<file path="config.mk">
export PLATFORM = ihp-sg13g2
export DESIGN_NAME = alu_bcd_formatter
export DESIGN_NICKNAME = d
export VERILOG_FILES = /design/src/rtl/alu_bcd_formatter.sv
export SDC_FILE = /design/constraint.sdc
export NUM_CORES = 1
export LEC_CHECK = 0
export ABC_AREA = 1
export BUFFER_PORTS_ARGS = -buffer_cell sg13g2_buf_2
export CAP_MARGIN = 10
export CELL_PAD_IN_SITES_DETAIL_PLACEMENT = 1
export CELL_PAD_IN_SITES_GLOBAL_PLACEMENT = 1
export CORE_ASPECT_RATIO = 1.25
export CORE_MARGIN = 24
export CORE_UTILIZATION = 46
export DETAILED_ROUTE_END_ITERATION = 8
export PLACE_DENSITY_LB_ADDON = 0.15
export SLEW_MARGIN = 10
export SYNTH_ARGS = -nofsm -noshare
export SYNTH_HDL_FRONTEND = slang
export SYNTH_SLANG_ARGS = --single-unit
</file>
<file path="constraint.sdc">
create_clock -name clk_i -period 1.8 [get_ports clk_i]
set_clock_uncertainty 0.1 [all_clocks]
set_input_delay 0.36 -clock clk_i [delete_from_list [all_inputs] [get_ports clk_i]]
set_output_delay 0.36 -clock clk_i [all_outputs]
set_load 0.01 [all_outputs]
</file>
<file path="src/rtl/alu_bcd_formatter.sv">
// alu_bcd_formatter
//   Sequential binary-to-BCD formatter for the calculator datapath. On a start
//   handshake it captures the ALU result (sign-corrected for subtraction) and
//   the remainder. It converts both with parallel shift-add-3 (double-dabble)
//   engines over 2*WIDTH cycles. It then holds the signed-magnitude BCD digits
//   until the consumer acknowledges.
//
// Ports
//   clk_i      clock, rising edge
//   rst_i      synchronous reset, active-high, highest priority
//   start_i    capture request, honoured only while ready_o=1
//   fct_i      ALU function: 00 add, 01 sub, 10 mul, 11 div
//   res_i      ALU result (2*WIDTH bits, two's complement wrap for sub)
//   rem_i      ALU remainder (2*WIDTH bits)
//   ack_i      consumer acknowledge of valid_o
//   ready_o    high in IDLE
//   valid_o    high in DONE until ack_i
//   bcd_res_o  BCD magnitude of result, digit 0 in [3:0]
//   bcd_rem_o  BCD value of remainder
//   neg_o      result is negative (sub with borrow)

module alu_bcd_formatter #(
    parameter int WIDTH  = 8,
    parameter int DIGITS = 5
) (
    input  logic                  clk_i,
    input  logic                  rst_i,
    input  logic                  start_i,
    input  logic [1:0]            fct_i,
    input  logic [2*WIDTH-1:0]    res_i,
    input  logic [2*WIDTH-1:0]    rem_i,
    input  logic                  ack_i,
    output logic                  ready_o,
    output logic                  valid_o,
    output logic [4*DIGITS-1:0]   bcd_res_o,
    output logic [4*DIGITS-1:0]   bcd_rem_o,
    output logic                  neg_o
);

    localparam int BW = 2 * WIDTH;
    localparam int DW = 4 * DIGITS;
    localparam int CW = (BW > 1) ? $clog2(BW) : 1;
    localparam logic [CW-1:0] LAST_STEP = CW'(BW - 1);

    typedef enum logic [1:0] {
        IDLE,
        CONV,
        DONE
    } state_t;

    state_t          state;
    logic [CW-1:0]   cnt;
    logic [BW-1:0]   res_bin;
    logic [BW-1:0]   rem_bin;
    logic [DW-1:0]   res_bcd;
    logic [DW-1:0]   rem_bcd;
    logic            neg_q;

    logic            cap_neg;
    logic [BW-1:0]   cap_mag;
    logic [DW-1:0]   res_step;
    logic [DW-1:0]   rem_step;

    // One double-dabble step on the BCD half: add 3 to every digit >= 5,
    // then shift left, pulling in the next binary MSB.
    function automatic logic [DW-1:0] dabble(input logic [DW-1:0] bcd,
                                             input logic          bit_in);
        logic [DW-1:0] adj;
        adj = bcd;
        for (int unsigned i = 0; i < DIGITS; i++) begin
            if (adj[4*i +: 4] >= 4'd5)
                adj[4*i +: 4] = adj[4*i +: 4] + 4'd3;
        end
        return {adj[DW-2:0], bit_in};
    endfunction

    always_comb begin
        cap_neg  = (fct_i == 2'b01) && res_i[BW-1];
        cap_mag  = cap_neg ? (~res_i + BW'(1)) : res_i;
        res_step = dabble(res_bcd, res_bin[BW-1]);
        rem_step = dabble(rem_bcd, rem_bin[BW-1]);
    end

    assign ready_o = (state == IDLE);

    always_ff @(posedge clk_i) begin
        if (rst_i) begin
            state     <= IDLE;
            cnt       <= '0;
            res_bin   <= '0;
            rem_bin   <= '0;
            res_bcd   <= '0;
            rem_bcd   <= '0;
            neg_q     <= 1'b0;
            valid_o   <= 1'b0;
            neg_o     <= 1'b0;
            bcd_res_o <= '0;
            bcd_rem_o <= '0;
        end else begin
            case (state)
                IDLE: begin
                    if (start_i) begin
                        res_bin <= cap_mag;
                        rem_bin <= rem_i;
                        res_bcd <= '0;
                        rem_bcd <= '0;
                        neg_q   <= cap_neg;
                        cnt     <= '0;
                        state   <= CONV;
                    end
                end
                CONV: begin
                    res_bcd <= res_step;
                    rem_bcd <= rem_step;
                    res_bin <= res_bin << 1;
                    rem_bin <= rem_bin << 1;
                    cnt     <= cnt + CW'(1);
                    // Final step: publish the freshly stepped digits directly so
                    // the outputs appear on the same edge that enters DONE.
                    if (cnt == LAST_STEP) begin
                        bcd_res_o <= res_step;
                        bcd_rem_o <= rem_step;
                        neg_o     <= neg_q;
                        valid_o   <= 1'b1;
                        state     <= DONE;
                    end
                end
                DONE: begin
                    if (ack_i) begin
                        valid_o <= 1'b0;
                        state   <= IDLE;
                    end
                end
                default: begin
                    state   <= IDLE;
                    valid_o <= 1'b0;
                end
            endcase
        end
    end

endmodule

</file>
==> qor.yml, run 1 <==
detailed_routing:
  drcViolationCount: 0
  wl_metal4_um: 705
  drtAntennaViolNets: 0
  wl_per_cell_um: 24.2
  routed-wl-metal3_mm: 9.71
  wl_metal2_mm: 13.8
  via_per_inst: 5.53
  routed_wl_mm: 24.2
  drtIter0Drc: 230
  vias: 5545
  firstDrtPassIters: 4
min_path:
  min_to: "res_bcd[16]"
  holdPathStages: 2
  min_from: "rst_i"
  hp-class: "input port to flip-flop"
sta:
  drv_fanout: 1
  setup_violations: 0
  finalCritPeriodShare: 0.896
  worstMarginPinSlew_ns: 0.210
  max_clock_freq_mhz: 620
  relSlewSlack: 0.916
  finalSetupTns_ns: 0
  rsz0062_at_grt: "no"
  hold_violations: 0
  slew_violations: 0
  min_period_ns: 1.61
finish:
  layout_commonest_cell: "a21oi_1"
  antennaDiodeCount: 0
  syn_to_final_growth_pct: 30.4
  fin_nets: 1035
  design_area_um2: 14400
  multi_input_area_um2: 4390
  most-common-layout-cells: "a21oi_1 (152), dfrbpq_1 (121), tiehi (121)"
  register_area_um2: 5930
  fillerInstances: 1613
  drive_above_1_share: 0.141
floorplanning:
  die_y_um: 221
  nWellTaps: 0
  ios: 81
  start_util: 0.468
  rows: 45
  die_w_um: 186
  die_area_um2: 41200
  coreArea_um2: 23500
placement:
  placed_area_um2: 12800
  numPortBuffers: 80
  hpwl_mm: 18.3
  routabilityCongestion: 0.530
synthesis:
  synth_warnings: 1
  synthCells: 720
  synth_top_area_share: 0.539
  yosysTopAreaCell: "dfrbpq_1"
  synth_cell_types: 25
  synthTopCellsByArea: "dfrbpq_1 (54%), a21oi_1 (13%), o21ai_1 (8.0%), nand2_1 (5.7%), nor2_1 (3.2%)"
  seq_area_frac_synth: 0.539
  avgSynthCellArea_um2: 15.3
  synth_seq_cells: 121
  netlist_area_um2: 11000
status:
  violations: "max-fanout violations"
  status: "complete, but fails checks"
clock_network:
  cts_hold_buf: 0
  postCtsSetupBuffers: 0
  post_cts_resized: 1
  cts_root_buffer: "buf_8"
  htreeDepth: 5
  clk_pin_slew_ns: 0.02
  clock_latency_ns: 0.36
  cts_buffer_depth: 3
  cts_tree: "built"
  cts_buffers: 49
  clkSinkCount: 121
setup_path:
  worstReg2RegEnd: "bcd_res_o[8]"
  critPathMaxStageDelay_ns: 0.19
  crit_family: "buffers and inverters"
  crit_required_ns: 1.93
  worstReg2RegStart: "state[0]"
  worst-path-max-fanout: 8
  path_cells: "inv_1 -> nor2_1 -> inv_2 -> nor3_2 -> inv_1 -> buf_2 -> buf_1 -> o21ai_1 -> a21oi_1"
  crit_slowest_cell: "nor3_2"
  r2r_cells: 9
  critical_path_class: "flip-flop to flip-flop"
  end_kind: "flip-flop"
  worst_ep_arrival_time_ns: 1.75
  critPathBufInv: 5
  critPathMostFrequentCell: "inv_1"
  start_kind: "flip-flop"
  reg2reg_setup_slack_ns: 0.19
power_and_ir_drop:
  power.density_nw_per_um2: 540
  p_leak_nw: 547
  peakVddDrop_uv: 6490
grt:
  track_usage: 0.0815
  first_global_vias: 6005
  grt_max_degree: 17
  grt_first_pass_wirelength_mm: 39.1
  antenna_found_initial: 0
  overflow: 0
run:
  cap_viol_max_count: 0
## flip-flops by register name, indices dropped and copies added, names as in the netlist, 2 cells and up
name / count
bcd_res_o: 20
rem_bcd: 20
state: 2
res_bin: 16
rem_bin: 16
bcd_rem_o: 20
cnt: 4
res_bcd: 20
## cell families (layout without fill, tap and decap cells)
logic type	Yosys count	after routing	synth area share
AOI/OAI and AO/OA	268	268	0.225
xor gates and xnor gates	22	22	0.0290
buffers and inverters	109	271	0.0628
DFF	121	121	0.539
other	1	121	0.000659
and+or+nand+nor	199	199	0.144
## layer usage
metal	GRT usage	part of all wire
Metal3	0.116	0.40
Metal2	0.217	0.57
Metal4	0.00391	0.029
Metal5	0	0
## stage by stage
step	setup WS (ns)	instances	hold slack (ns)	power [W]	util
detailed placement	0.0199	946	0.178	0.00409	0.544
floorplan	0.234	840	0.164	0.00397	-
global placement	0.0814	946	0.174	0.00407	0.544
finish	0.187	1002	0.0892	0.00775	0.610
CTS	0.145	1002	0.0692	0.00778	0.610
global route	0.0140	1002	0.0750	0.00797	0.610
## worst register-to-register path: stages, from the launching register on
cell and delay (ns):
dfrbpq_1 0.18, inv_1 0.06, nor2_1 0.17, inv_2 0.13
nor3_2 0.19, inv_1 0.16, buf_2 0.16, buf_1 0.16
o21ai_1 0.13, a21oi_1 0.05
## where the power goes
part | switching (W) | total (W) | internal, W
registers | 0.0000244 | 0.00375 | 0.00372
logic | 0.000214 | 0.000320 | 0.000106
clock network | 0.00104 | 0.00368 | 0.00264
total | 0.00128 | 0.00775 | 0.00647
## synthesized netlist by cell type
cell type,number
a21o_1,2
a21oi_1,152
a21oi_2,1
a221oi_1,1
a22oi_1,15
buf_1,44
buf_2,1
dfrbpq_1,121
inv_1,62
inv_2,1
inv_8,1
nand2_1,87
nand2b_1,23
nand3_1,5
nand3b_1,1
nand4_1,2
nor2_1,48
nor2_2,1
nor2b_1,26
nor3_1,4
nor3_2,2
o21ai_1,97
tiehi,1
xnor2_1,5
xor2_1,17
## cell type report
class	instances	area share
clock inverters	7	0.00265
tie cells	121	0.0612
multi-input cells	489	0.306
inverters	64	0.0254
clock buffers	49	0.105
repair buffers	151	0.0873
flip-flops and latches	121	0.413
## how the worst max path moves through the flow
stage             start           end  cells past startpoint
2_1_floorplan  res_i[0]   res_bin[15]                      9
4_1_cts        state[0]  bcd_res_o[8]                      9
5_1_grt        state[0]  bcd_res_o[8]                      9
6_report       state[0]  bcd_res_o[8]                      9
3_3_place_gp   res_i[0]   res_bin[15]                     10
3_5_place_dp   res_i[0]   res_bin[15]                     10
No activity file was read; power rests on OpenSTA's default activity.
==> run 2, diff against run 1 <==
Settings changed: CORE_UTILIZATION 46 to 41.
Clock period 1.8 ns to 1.3 ns, I/O delays scaled along.
==> run 2 against run 1 <==
The run ends with max-fanout violations, negative setup slack unresolved. Register-to-register slack got worse by 0.14 ns. Clock power is 39% higher. Non-clock buffer count up 44. Hold slack lost 0.066 ns. Sequential cell count unchanged. Count of clock-buffer cells in the layout unchanged. Power up 40%. First-iteration DRC count down 6.5%. Core utilization shrank 3.3 points. Routed wire length is 1.6% higher. Die area rose by 9.2%. Via count rose by 2.7%. Critical endpoint is now res_bin[14]. Highest routed layer unchanged.
==> qor.yml, run 2 (synthesis results as in run 1) <==
detailed_routing:
  firstDrtPassIters: 6  # +2
  via_per_inst: 5.44  # -1.6%
  drtIter0Drc: 215  # -6.5%
  drtAntennaViolNets: 0  # unchanged
  wl_per_cell_um: 23.5  # -2.7%
  vias: 5695  # +2.7%
  routed-wl-metal3_mm: 9.84  # +1.4%
  wl_metal4_um: 341  # -52%
  drcViolationCount: 0  # unchanged
  wl_metal2_mm: 14.4  # +4.5%
  routed_wl_mm: 24.6  # +1.6%
placement:
  placed_area_um2: 13300  # +3.7%
  numPortBuffers: 80  # unchanged
  routabilityCongestion: 0.526  # -0.76%
  hpwl_mm: 18.5  # +0.69%
status:
  status: "complete, but fails checks"
  violations: "max-fanout violations, negative setup slack"
finish:
  layout_commonest_cell: "a21oi_1"
  fin_nets: 1079  # +4.3%
  multi_input_area_um2: 4420  # +0.70%
  syn_to_final_growth_pct: 36.5
  drive_above_1_share: 0.174  # +0.0333
  register_area_um2: 5930  # unchanged
  fillerInstances: 1789  # +11%
  most-common-layout-cells: "a21oi_1 (151), dfrbpq_1 (121), tiehi (121)"
  antennaDiodeCount: 0  # unchanged
  design_area_um2: 15000  # +4.7%
clock_network:
  clkSinkCount: 121  # unchanged
  cts_root_buffer: "buf_8"
  clk_pin_slew_ns: 0.02  # about the same
  cts_tree: "built"
  cts_buffers: 49  # unchanged
  clock_latency_ns: 0.37  # about the same
  cts_buffer_depth: 3  # unchanged
  htreeDepth: 5  # unchanged
grt:
  first_global_vias: 6033  # +0.47%
  antenna_found_initial: 0  # unchanged
  grt_max_degree: 17  # unchanged
  grt_first_pass_wirelength_mm: 39.6  # +1.3%
  overflow: 0  # unchanged
  track_usage: 0.0738  # -0.00767
sta:
  min_period_ns: 1.36
  max_clock_freq_mhz: 736
  setup_violations: 3  # +3
  setup_slack_ns: -0.0589  # -0.246 ns
  hold_violations: 0  # unchanged
  relSlewSlack: 0.916  # about the same
  rsz0062_at_grt: "yes"
  hold_ws_ns: 0.0236  # -0.0656 ns
  finalCritPeriodShare: 1.05
  slew_violations: 0  # unchanged
  worstMarginPinSlew_ns: 0.211  # +0.00163 ns
  drv_fanout: 1  # unchanged
power_and_ir_drop:
  power.density_nw_per_um2: 720  # +33%
  peakVddDrop_uv: 12700  # +96%
  p_leak_nw: 670  # +23%
min_path:
  hp-class: "input port to flip-flop"
floorplanning:
  ios: 81  # unchanged
  rows: 47  # +4.4%
  nWellTaps: 0  # unchanged
  die_y_um: 231  # +4.6%
  coreArea_um2: 26000  # +11%
  die_area_um2: 45000  # +9.2%
  die_w_um: 195  # +4.4%
  start_util: 0.423  # -0.0449
setup_path:
  reg2reg_setup_slack_ns: 0.05  # -0.14 ns
  worst_ep_arrival_time_ns: 1.50  # -0.25 ns
  critical_path_class: "input port to flip-flop"
  crit_end: "res_bin[14]"
  cp-startpoint: "res_i[1]"
  crit_required_ns: 1.44  # -0.49 ns
  worst-path-max-fanout: 2  # -6
  start_kind: "input port"
  worstReg2RegStart: "cnt[0]"
  worstReg2RegEnd: "bcd_res_o[9]"
  end_kind: "flip-flop"
  r2r_cells: 9  # unchanged
run:
  cap_viol_max_count: 0  # unchanged
## run 2: cell types whose count changed in the layout (fill, tap and decap cells not counted), sizes merged
cell	previous run	this run
buf	200	242
dlygate4sd3	0	2
## run 2: per-layer routing
| metal | up-vias | track usage | part of all wire |
|---|---|---|---|
| Metal4 | 0 | 0 | 0.014 |
| Metal5 | - | 0 | 0 |
| Metal3 | 67 | 0.105 | 0.40 |
| Metal2 | 2588 | 0.201 | 0.59 |
| Metal1 | 3040 | - | - |
## run 2: where the power goes
part           switching [W]  total [W]  internal [W]
sequential         0.0000341    0.00519       0.00516
combinational       0.000309   0.000514      0.000205
clock                0.00146    0.00511       0.00366
## run 2: final cells by class
cell class                      count  area share
Inverter                           64      0.0246
Multi-Input combinational cell    489       0.294
Timing Repair Buffer              195       0.126
Tie cell                          121      0.0584
Clock buffer                       49       0.100
Clock inverter                      7     0.00254
Sequential cell                   121       0.394
## run 2: worst min path at each step
stage                 startpoint           end  slack (ns)  cells after the start
floorplan                 cnt[3]        cnt[3]        0.16                      2
global placement    bcd_rem_o[8]  bcd_rem_o[8]        0.18                      2
detailed placement  bcd_rem_o[4]  bcd_rem_o[4]        0.18                      2
CTS                        ack_i      state[1]       0.009                      3
global route               ack_i      state[1]       0.007                      3
finish                     ack_i      state[1]        0.02                      3
## run 2: what timing repair did
action	CTS	global route
pin swaps	0	13
setup endpoints to repair	68	62
gates resized for setup	6	24
hold endpoints to repair	2	0
hold buffers	2	0
setup buffers	0	5
## run 2: metrics by stage
| step | setup TNS [ns] | util | cells | setup WS (ns) | total power [W] |
|---|---|---|---|---|---|
| 3_5_place_dp | -4.95 | 0.510 | 983 | -0.348 | 0.00571 |
| 3_3_place_gp | -2.03 | 0.510 | 983 | -0.256 | 0.00569 |
| 2_1_floorplan | -0.539 | - | 840 | -0.166 | 0.00549 |
| 4_1_cts | 0 | 0.572 | 1041 | 0.00804 | 0.0109 |
| 5_1_grt | -0.520 | 0.578 | 1046 | -0.147 | 0.0112 |
| 6_report | -0.118 | 0.578 | 1046 | -0.0589 | 0.0108 |
## run 2: critical path, cell delays in order
cell and delay (ns):
buf_16 0.06, nor2_2 0.06, nand4_1 0.17, nor3_2 0.14, nand4_1 0.17, nor3_2 0.14
nand3_1 0.13, buf_2 0.11, nand2_2 0.03, nand2_2 0.04, nand3_1 0.04, nand2_1 0.09
a21oi_2 0.08
==> run 3, diff against run 2 <==
Settings changed: ABC_AREA 1 to unset, CORE_UTILIZATION 41 to 42.
==> run 3 against run 2 <==
The run ends with max-fanout violations unresolved. Register-to-register slack better by 0.03 ns. Combinational power is 3% lower. Sequential share of layout area decreased by 1.8 points. Critical endpoint is now ready_o. Highest routed layer unchanged.
==> qor.yml, run 3 <==
status:
  status: "complete, but fails checks"
  violations: "max-fanout violations"
placement:
  numPortBuffers: 80  # unchanged
  dp.cells: 1024  # +4.2%
  routabilityCongestion: 0.500  # -4.9%
  hpwl_mm: 19.4  # +5.3%
finish:
  fin_nets: 1117  # +3.5%
  layout_commonest_cell: "nor2_1"
  post-route-util: 0.543  # -0.0350
  fin_cells: 1084  # +3.6%
  most-common-layout-cells: "nor2_1 (125), dfrbpq_1 (121), tiehi (121)"
  antennaDiodeCount: 0  # unchanged
  syn_to_final_growth_pct: 26.9
  drive_above_1_share: 0.172  # -0.00241
setup_path:
  r2r_cells: 7  # -2
  worst_ep_arrival_time_ns: 0.89  # -0.61 ns
  crit_required_ns: 0.94  # -0.50 ns
  cp-startpoint: "state[0]"
  reg2reg_setup_slack_ns: 0.08  # +0.03 ns
  worst-path-max-fanout: 6  # +4
  end_kind: "primary output"
  crit_slowest_cell: "dfrbpq_1"
  worstReg2RegStart: "state[1]"
  critical_path_class: "flip-flop to primary output"
  path_cells: "or2_2 -> inv_4 -> buf_2"
  worstReg2RegEnd: "rem_bcd[3]"
  critPathMaxStageDelay_ns: 0.22  # +0.05 ns
  start_kind: "flip-flop"
run:
  cap_viol_max_count: 0  # unchanged
sta:
  min_period_ns: 1.25  # -0.106 ns
  drv_fanout: 1  # unchanged
  hold_violations: 0  # unchanged
  rsz0062_at_grt: "no"
  finalCritPeriodShare: 0.964  # -0.0816
  worstMarginPinSlew_ns: 0.268  # +0.0568 ns
  relSlewSlack: 0.893  # -0.0227
  slew_violations: 0  # unchanged
  max_clock_freq_mhz: 798  # +8.5%
  setup_violations: 0  # -3
clock_network:
  cts_buffer_depth: 3  # unchanged
  htreeDepth: 5  # unchanged
  cts_root_buffer: "buf_8"
  postCtsSetupBuffers: 0  # unchanged
  cts_tree: "built"
  clock_latency_ns: 0.38  # about the same
  cts_buffers: 49  # unchanged
  clkSinkCount: 121  # unchanged
  clk_pin_slew_ns: 0.02  # about the same
grt:
  antenna_found_initial: 0  # unchanged
  grt_first_pass_wirelength_mm: 40.4  # +1.9%
  first_global_vias: 6402  # +6.1%
  overflow: 0  # unchanged
  grt_max_degree: 17  # unchanged
  track_usage: 0.0700  # -0.00382
synthesis:
  yosysTopAreaCell: "dfrbpq_1"
  yosysMostFrequentCell: "nor2_1"
  avgSynthCellArea_um2: 15.5  # +1.2%
  synthTopCellsByArea: "dfrbpq_1 (48%), nor2_1 (7.3%), nor3_1 (6.1%), a21oi_1 (4.5%), o21ai_1 (4.0%)"
  netlist_area_um2: 12400  # +13%
  synthFlopType: "dfrbpq_1"
  synth_top_area_share: 0.477  # -0.0612
  synth_seq_cells: 121  # unchanged
  synthCells: 803  # +12%
  netlist_top_cells_count: "nor2_1 (125), dfrbpq_1 (121), nor3_1 (84)"
  synth_cell_types: 38  # +52%
  synth_warnings: 1  # unchanged
  seq_area_frac_synth: 0.477  # -0.0612
floorplanning:
  die_y_um: 240  # +3.9%
  ios: 81  # unchanged
  nWellTaps: 0  # unchanged
  die_w_um: 202  # +3.7%
  die_area_um2: 48500  # +7.8%
  coreArea_um2: 29000  # +12%
  rows: 50  # +6.4%
  start_util: 0.428  # +0.00459
detailed_routing:
  routed_wl_mm: 25.4  # +3.4%
  wl_per_cell_um: 23.5  # -0.21%
  drtAntennaViolNets: 0  # unchanged
  firstDrtPassIters: 4  # -2
  via_per_inst: 5.48  # +0.56%
  vias: 5935  # +4.2%
  routed-wl-metal3_mm: 10.7  # +8.9%
  wl_metal2_mm: 14.5  # +0.65%
  drtIter0Drc: 255  # +19%
  wl_metal4_um: 208  # -39%
  drcViolationCount: 0  # unchanged
power_and_ir_drop:
  p_total_w: 0.0108  # -0.36%
  p_leak_nw: 821  # +22%
  peakVddDrop_uv: 20600  # +62%
  power.density_nw_per_um2: 684  # -5.0%
min_path:
  min_to: "res_bin[15]"
  holdPathStages: 3  # unchanged
  min_from: "res_i[14]"
  hp-class: "input port to flip-flop"
[run 3: cell count changes in the layout (fill, tap and decap cells not counted), sizes merged, moves of 22 or more]
cell and delta:
nor2 +79, nand2 -30, mux2 +26, nor3 +79
nor2b -22, a21oi -91, o21ai -42
[run 3: critical path, delay by kind of cell, from the launching register on]
family | cells | cell delay, ns
buffers and inverters | 2 | 0.12
DFF | 1 | 0.22
and+or+nand+nor | 1 | 0.19
[run 3: worst max path at each step]
| stage | depth (start not counted) | slack (ns) | endpoint |
|---|---|---|---|
| 2_1_floorplan | 5 | 0.13 | res_bin[12] |
| 3_3_place_gp | 5 | 0.04 | res_bin[12] |
| 3_5_place_dp | 8 | -0.08 | rem_bcd[3] |
| 4_1_cts | 3 | 0.02 | ready_o |
| 5_1_grt | 3 | 0.004 | ready_o |
| 6_report | 3 | 0.05 | ready_o |
[run 3: routing by layer]
metal   vias to the layer above  GRT usage  part of all wire
Metal1                     3278          -                 -
Metal2                     2623      0.180              0.57
Metal3                       34      0.108              0.42
Metal4                        0   0.000270            0.0082
Metal5                        -          0                 0
[run 3: cell families (layout without fill, tap and decap cells)]
family	Yosys count	count (layout)	synth area share
xor+xnor	16	16	0.0187
buf+inv	115	276	0.0802
other cells	1	121	0.000584
compound gates	168	168	0.135
simple gates	356	356	0.250
flops	121	121	0.477
mux	26	26	0.0380
[run 3: layout make-up]
cell class,instances,area [µm²]
fillers,1992,13300
flip-flops and latches,121,5930
multi-input cells,566,5490
repair buffers,176,1670
clock buffers,49,1500
tie cells,121,878
inverters,44,245
clock inverters,7,38.1
[run 3: where the power goes]
part	internal, W	switching [W]	total (W)
logic	0.000205	0.000292	0.000497
clock network	0.00366	0.00144	0.00509
registers	0.00515	0.0000353	0.00519
[run 3: through the flow]
step / setup slack (ns) / setup TNS, ns / area, µm² / hold slack [ns]
final: 0.0471 / 0 / 15800 / 0.0256
after global routing: 0.00427 / 0 / 15800 / 0.00326
after CTS: 0.0164 / 0 / 15700 / 0.00255
after detailed placement: -0.0841 / -0.362 / 14100 / 0.186
after global placement: 0.0396 / 0 / 14100 / 0.181
after floorplan: 0.134 / 0 / 13300 / 0.173
[run 3: repair_timing]
item / 4_1_cts / 5_1_grt
setup endpoints to repair: 4 / 5
hold buffers: 1 / 3
gates resized for setup: 1 / 3
hold endpoints to repair: 1 / 3
